===== src/rtl/result_collector_pkg.sv =====
// Shared types and helpers for result_collector: FSM states, checksum width, address packing.
package result_collector_pkg;

    typedef enum logic {
        IDLE    = 1'b0,
        COLLECT = 1'b1
    } state_t;

    localparam int SUM_W = 16;

    // Packs {src, bank, idx}; caller truncates to its address width.
    function automatic logic [31:0] pack_addr(input logic src, input logic bank,
                                              input logic [29:0] idx, input int idx_w);
        return ({31'b0, src} << (idx_w + 1)) | ({31'b0, bank} << idx_w) | {2'b0, idx};
    endfunction

endpackage


===== src/rtl/result_collector_skid.sv =====
// One-entry holding register: word visible on out_* one cycle after acceptance.
// in_rdy follows out_rdy combinationally when full, so a drain and a refill can share a cycle.
module result_collector_skid #(
    parameter int W = 8
) (
    input  logic         clk,
    input  logic         rst_n,
    input  logic         in_vld,
    input  logic [W-1:0] in_dat,
    output logic         in_rdy,
    output logic         out_vld,
    output logic [W-1:0] out_dat,
    input  logic         out_rdy
);

    assign in_rdy = rst_n && (!out_vld || out_rdy);

    always_ff @(posedge clk) begin
        if (!rst_n) begin
            out_vld <= 1'b0;
            out_dat <= '0;
        end else if (in_vld && in_rdy) begin
            out_vld <= 1'b1;
            out_dat <= in_dat;
        end else if (out_rdy) begin
            out_vld <= 1'b0;
        end
    end

endmodule


===== src/rtl/result_collector.sv =====
// Frames FIFO words into per-source ping-pong memory regions; write issued 1 cycle after accept,
// frame_done 1 cycle after the last write; mem_ready low stalls mstr0_ready. Option: RESULT_COLLECTOR_CHECKSUM_EN.
module result_collector
    import result_collector_pkg::*;
#(
    parameter int DW          = 32,
    parameter int FRAME_WORDS = 64,
    parameter int IDX_W       = $clog2(FRAME_WORDS),
    parameter int ADDR_W      = IDX_W + 2
) (
    input  logic              clk,
    input  logic              rst_n,
    input  logic [DW-1:0]     mstr0_data,
    input  logic [1:0]        mstr0_data_valid,
    output logic              mstr0_ready,
    output logic              mem_wr_en,
    output logic [ADDR_W-1:0] mem_wr_addr,
    output logic [DW-1:0]     mem_wr_data,
    input  logic              mem_ready,
    output logic              frame_done,
    output logic              frame_src,
    output logic              frame_bank,
    output logic [SUM_W-1:0]  frame_sum,
    output logic              err_src_switch,
    input  logic              clr_err
);

    state_t             state, state_nxt;
    logic               acc, src_in, cur_src, drain, hold_last;
    logic               new_frame, src_sw, last_word;
    logic [1:0]         bank;
    logic [IDX_W-1:0]   nxt_idx, wr_idx;
    logic [ADDR_W-1:0]  wr_addr;

    assign src_in  = mstr0_data_valid[1];
    assign acc     = mstr0_data_valid[0] && mstr0_ready;
    assign drain   = mem_wr_en && mem_ready;
    assign wr_addr = ADDR_W'(pack_addr(src_in, bank[src_in], 30'(wr_idx), IDX_W));

    result_collector_skid #(.W(DW + ADDR_W)) u_skid (
        .clk     (clk),
        .rst_n   (rst_n),
        .in_vld  (mstr0_data_valid[0]),
        .in_dat  ({wr_addr, mstr0_data}),
        .in_rdy  (mstr0_ready),
        .out_vld (mem_wr_en),
        .out_dat ({mem_wr_addr, mem_wr_data}),
        .out_rdy (mem_ready)
    );

    always_ff @(posedge clk) begin
        if (!rst_n) state <= IDLE;
        else        state <= state_nxt;
    end

    always_comb begin
        state_nxt = state;
        case (state)
            IDLE:    if (acc) state_nxt = COLLECT;
            COLLECT: if (last_word) state_nxt = IDLE;
            default: state_nxt = IDLE;
        endcase
    end

    // A source switch restarts at idx 0, so it can never also be the last word (FRAME_WORDS >= 2).
    always_comb begin
        src_sw    = acc && (state == COLLECT) && (src_in != cur_src);
        new_frame = acc && ((state == IDLE) || src_sw);
        wr_idx    = new_frame ? '0 : nxt_idx;
        last_word = acc && (wr_idx == IDX_W'(FRAME_WORDS - 1));
    end

    always_ff @(posedge clk) begin
        if (!rst_n) begin
            cur_src        <= 1'b0;
            bank           <= 2'b00;
            nxt_idx        <= '0;
            hold_last      <= 1'b0;
            err_src_switch <= 1'b0;
            frame_done     <= 1'b0;
            frame_src      <= 1'b0;
            frame_bank     <= 1'b0;
        end else begin
            if (acc) begin
                nxt_idx   <= wr_idx + 1'b1;
                hold_last <= last_word;
            end
            if (new_frame) cur_src <= src_in;
            if (last_word) bank[src_in] <= ~bank[src_in];
            err_src_switch <= (err_src_switch && !clr_err) || src_sw;
            frame_done     <= drain && hold_last;
            if (drain && hold_last) begin
                frame_src  <= mem_wr_addr[ADDR_W-1];
                frame_bank <= mem_wr_addr[ADDR_W-2];
            end
        end
    end

`ifdef RESULT_COLLECTOR_CHECKSUM_EN
    logic [SUM_W-1:0] sum_acc, sum_nxt, pend_sum;

    assign sum_nxt = (new_frame ? '0 : sum_acc) + mstr0_data[SUM_W-1:0];

    // pend_sum carries the finished sum until its last word leaves the holding register.
    always_ff @(posedge clk) begin
        if (!rst_n) begin
            sum_acc   <= '0;
            pend_sum  <= '0;
            frame_sum <= '0;
        end else begin
            if (acc)       sum_acc  <= sum_nxt;
            if (last_word) pend_sum <= sum_nxt;
            if (drain && hold_last) frame_sum <= pend_sum;
        end
    end
`else
    assign frame_sum = '0;
`endif

endmodule

===== config.mk =====
export PLATFORM = asap7
export DESIGN_NAME = result_collector
export DESIGN_NICKNAME = d
export VERILOG_FILES = /design/src/rtl/result_collector_pkg.sv /design/src/rtl/result_collector_skid.sv /design/src/rtl/result_collector.sv
export SDC_FILE = /design/constraint.sdc
export NUM_CORES = 1
export LEC_CHECK = 0
export BUFFER_PORTS_ARGS = -buffer_cell BUFx2_ASAP7_75t_R
export CORE_MARGIN = 1
export CORE_UTILIZATION = 56
export CORNER = TC
export CTS_BUF_LIST = BUFx4_ASAP7_75t_R
export CTS_CLUSTER_DIAMETER = 8
export DETAILED_ROUTE_END_ITERATION = 10
export GPL_TIMING_DRIVEN = 0
export HOLD_SLACK_MARGIN = 15.0
export PLACE_DENSITY = 0.95
export SLEW_MARGIN = 10
export SYNTH_ARGS = -nofsm -noshare
export SYNTH_HDL_FRONTEND = slang
export SYNTH_SLANG_ARGS = --single-unit

===== constraint.sdc =====
# times in ps, capacitances in fF
create_clock -name clk -period 350 [get_ports clk]
set_clock_uncertainty 15 [all_clocks]
set_input_delay 17.5 -clock clk [delete_from_list [all_inputs] [get_ports clk]]
set_output_delay 17.5 -clock clk [all_outputs]
set_load 3 [all_outputs]

# ---- After elaboration in Yosys (flattened, before gate mapping)
# Cells that the tools add are included.
dict set report op_classes {
  n_reduce_logical 16
  order_cmp 2
  bitwise 4
  n_eq_ne 2
  addsub 1
  n_mux 11
}
# cell count
set ops {}
lappend ops {{$logic_and A1 B1 Y1} 10}
lappend ops {{$or A8 B6 Y8} 1}
lappend ops {{$or A8 B7 Y8} 1}
lappend ops {{$mux W1} 7}
lappend ops {{$add A6 B1 Y6 const B} 1}
lappend ops {{$eq A6 B6 Y1 const B} 1}
lappend ops {{$mux W6} 1}
lappend ops {{$logic_or A1 B1 Y1} 3}
lappend ops {{$bwmux W2} 1}
lappend ops {{$logic_not A1 Y1} 2}
lappend ops {{$lt A1 B2 Y1 const B} 1}
lappend ops {{$not A1 Y1} 2}
lappend ops {{$pmux W1 S2} 1}
lappend ops {{$reduce_bool A2 Y1} 1}
lappend ops {{$demux W1 S1} 1}
lappend ops {{$ge A1 B1 Y1 const B} 1}
lappend ops {{$ne A1 B1 Y1} 1}
dict set report totals {
  output_inout_bits 62
  reg_bits 56
  elab_cells 47
  in_bits 38
}

# ---- Longest topological paths before layout
dict set report depth {
  ltp_word 13
  depth_mapped 7
  depth_no_buf 4
}

# ---- Cells and area by module
# From an unflattened synthesis, not the netlist that was laid out.
dict set report hier_totals {
  hier_cells 285
  area_unflattened_um2 35.823
}
# mod cells_each seq_area_each_um2 area_per_inst_um2 instances
set by_module_without_submodules {}
lappend by_module_without_submodules {result_collector_skid 179 11.956 23.663 1}
lappend by_module_without_submodules {result_collector 106 4.374 12.160 1}

# ---- Worst setup path after synthesis
# Ideal clock, no wire load.
dict set report synth_timing {
  path_type {flip-flop to flip-flop}
  from {register nxt_idx[1]}
  to {register nxt_idx[5]}
  path_buffers 0
  path_stages_with_launch 5
  t_arrival_ps 212.5
  setup_slack_ps 104.7
  setup_ps 17.8
  synth_period_minus_slack_ps 245.3
  required_time_ps 317.2
  cell_sequence {DFFHQNx1 -> OR5x1 -> OR5x1 -> AOI21x1 -> OA21x2}
}
dict set report synth_via {
  elab_chain_cells 2
}
# element line
set synth_lines {}
lappend synth_lines {{start, declared} result_collector.sv:32} ;# logic [IDX_W-1:0] nxt_idx, wr_idx;
lappend synth_lines {{start signal, assigned} result_collector.sv:85} ;# nxt_idx <= wr_idx + 1'b1;
lappend synth_lines {{$mux W6} result_collector.sv:69} ;# wr_idx = new_frame ? '0 : nxt_idx;
lappend synth_lines {{$add A6 B1 Y6} result_collector.sv:85}
# Every way passes these cells.
# A chain may end at the register's enable or synchronous reset.

# ---- Final worst setup path
dict set report layout_timing {
  from {register u_skid.out_vld}
  to {register u_skid.out_dat[22]}
}
dict set report layout_via {
  elab_chain_cells 4
}
# element line
set layout_lines {}
lappend layout_lines {{start, declared} result_collector_skid.sv:11} ;# output logic out_vld,
lappend layout_lines {{start signal, assigned} result_collector_skid.sv:20} ;# out_vld <= 1'b0;
lappend layout_lines {{start signal, assigned} result_collector_skid.sv:23} ;# out_vld <= 1'b1;
lappend layout_lines {{start signal, assigned} result_collector_skid.sv:26} ;# out_vld <= 1'b0;
lappend layout_lines {{$logic_not A1 Y1} result_collector_skid.sv:16} ;# assign in_rdy = rst_n && (!out_vld || out_rdy);
lappend layout_lines {{$logic_or A1 B1 Y1} result_collector_skid.sv:16}
lappend layout_lines {{$logic_and A1 B1 Y1} result_collector_skid.sv:16}
lappend layout_lines {{$logic_and A1 B1 Y1} result_collector_skid.sv:22} ;# end else if (in_vld && in_rdy) begin
lappend layout_lines {{end signal, assigned} result_collector_skid.sv:24} ;# out_dat <= in_dat;
lappend layout_lines {{end, declared} result_collector_skid.sv:12} ;# output logic [W-1:0] out_dat,
# Every way passes these cells.

==> impl_metrics.toml <==
[logic_synthesis]
ys_seq_elements = 56
netlist_top_cells_area = "DFFHQNx1, AND3x1, AO21x1"
yosysWarnings = 1
synth_cell_types = 30
synth_commonest_cells = "DFFHQNx1, INVx1, AND3x1"
synth_ff_type = "DFFHQNx1"
yosysMostFrequentCell = "DFFHQNx1"
syn_area_sq_um = 35.3
synth_largest_area_cell = "DFFHQNx1"
netlist.area_leader.share_pct = 46.3
yosysSeqAreaShare_pct = 46.3
avgSynthCellArea_sq_um = 0.123
synth_cells = 286
async_reset_ff_share_pct = 0

[power]
p_leak_nw = 51.3
p_total_w = 0.000407
p_per_area_nw_per_um2 = 7450
vdd_drop_max_v = 0.00246

[timing]
rsz0062_at_grt = "no"
hold_viol = 0
fmax_mhz = 3370
min_period_over_period_pct = 84.8
timing.final.crit_period_ps = 297
fin_setup_tns_ps = 0
worst_hold_slack_ps = 13.4
setup_violations = 0
setup_ws_ps = 53.3
slew-limit-headroom_pct = 76.9
slew_violations = 0
tightestPinTransition_ps = 73.8

[cells_and_area]
largest-register = "u_skid.out_dat"
final_nets = 570
drive_above_1_share_pct = 55.3
reg_top3 = "u_skid.out_dat: 40 flops, nxt_idx: 6 flops, bank: 2 flops"
fillers = 198
largest_reg_flops = 40
multiInputGateArea_sq_um = 13.7
seq_area_sq_um = 16.3
fin_area_sq_um = 54.7
area_growth_pct = 55.0
antenna_cells = 0

[setup_path]
endpoint_kind = "register"
cpMostUsedCell = "BUFx2"
worstPathArrival_ps = 331
slowest_stage = "DFFHQNx1"
cpPeakStageDelay_ps = 72
cp-start-kind = "register"
crit_required_ps = 385
path_max_fanout = 10
critPathKind = "register to register"
crit_chain = "OA21x2, BUFx2, BUFx3, NAND2x2, BUFx2, AND3x1, AO21x1, BUFx2"

[clock_tree]
cts_setup_buffers = 0
insertion_delay_ps = 60
cts-root-buf = "BUFx4"
clkSlewWorstSetupHoldPaths_ps = 32
tritoncts = "built"
cts_buffer_depth = 2
cts-buffers-inserted = 5
clock_sinks = 56
h-tree-depth = 2

[drt]
first_iter_violations = 64
via_count = 3696
routed_via_density = 6.25
drt-total-wl_microns = 1140
avgRoutedWirePerCell_microns = 1.93
antenna_left = 0
drc = 0
dr.pass1.iters = 2

[global_route]
gr-total-overflow = 0
grt_pass1_wl_microns = 1500
track_usage_pct = 11.6
grt_pass1_vias = 3259
grt_start_max_net_pins = 18

[die]
io_pins = 100
rows = 29
core-area_sq_um = 61.7
die_height_microns = 9.93
die_w_microns = 9.93
initial_core_util_pct = 57.1
die-area_sq_um = 98.7

[job]
maxCapViolations = 0

[placement]
place_congestion = 0.538
io_buffer_count = 82
dpl_cell_area_sq_um = 43.6
dpl.hpwl_microns = 563
post-place-ws_ps = 92.1

[worst_hold_path]
min_path_type = "input pin to register"

[status]
status = "complete, no violations"
## routing by layer
layer	wire [microns]	global-route usage, %
M7	0	0
M6	0	0
M5	49	2.55
M4	144	3.97
M3	600	25.8
M2	349	23.6
## per-stage QoR
stage	instances	util, %
finish	591	88.5
global route	591	88.5
CTS	552	83.9
detailed placement	441	70.6
global placement	441	70.6
floorplan	301	-
## critical path: cells and delay by family (launching register included)
family | cells | cell delay (ps)
compound gates | 2 | 50
flops | 1 | 72
buf+inv | 4 | 97
simple gates | 2 | 51
## power breakdown
part           internal [W]  switching [W]
Combinational     0.0000556      0.0000534
Sequential         0.000201     0.00000507
Clock             0.0000296      0.0000626
## cells in the final DEF, fill, tap and decap left out
cell type / n
BUFx2: 251
DFFHQNx1: 56
INVx1: 55
AND3x1: 39
AO21x1: 37
TIELOx1: 16
NOR2x1: 7
OA211x2: 6
AOI21x1: 6
AND2x2: 6
BUFx3: 5
NAND2x1: 5
AO32x1: 5
OR2x2: 5
BUFx4: 5
OR5x1: 4
OA21x2: 3
XNOR2x2: 3
BUFx6f: 2
AND5x1: 2
AO21x2: 2
INVx2: 2
OAI21x1: 1
XOR2x2: 1
AND5x2: 1
BUFx4f: 1
NAND2x2: 1
OR4x1: 1
AOI211x1: 1
AND4x1: 1
OR3x1: 1
OAI22x1: 1
INVx5: 1
## repair_timing
action / 4_1_cts / 5_1_grt
hold buffers: 103 / 39
endpoints found under the hold margin: 56 / 43
resized for setup: 0 / 0
## cell families (layout without fill, tap and decap cells)
kind of cell	count (synthesis)	in the layout	synth area share, %
other cells	1	16	0.124
xor+xnor	4	4	1.82
buf+inv	90	322	14.8
compound gates	62	62	17.5
flops	56	56	46.3
simple gates	73	73	19.4
## cell type report
cell class	instances	share of cell area (%)
Timing Repair Buffer	224	29.9
Clock inverter	3	0.400
Multi-Input combinational cell	139	25.0
Tap cell	58	3.09
Buffer	35	5.15
Clock buffer	5	0.934
Inverter	55	4.40
Tie cell	16	1.28
Sequential cell	56	29.9
## final timing paths
path                       startpoint                  to  slack, ps  cells past startpoint
hold reg to reg    u_skid.out_dat[39]  u_skid.out_dat[39]         45                      1
hold / removal    mstr0_data_valid[1]             cur_src         13                      5
setup / recovery       u_skid.out_vld  u_skid.out_dat[22]         53                      8
setup reg to reg       u_skid.out_vld  u_skid.out_dat[22]         53                      8
No activity file was read; power rests on OpenSTA's default activity.
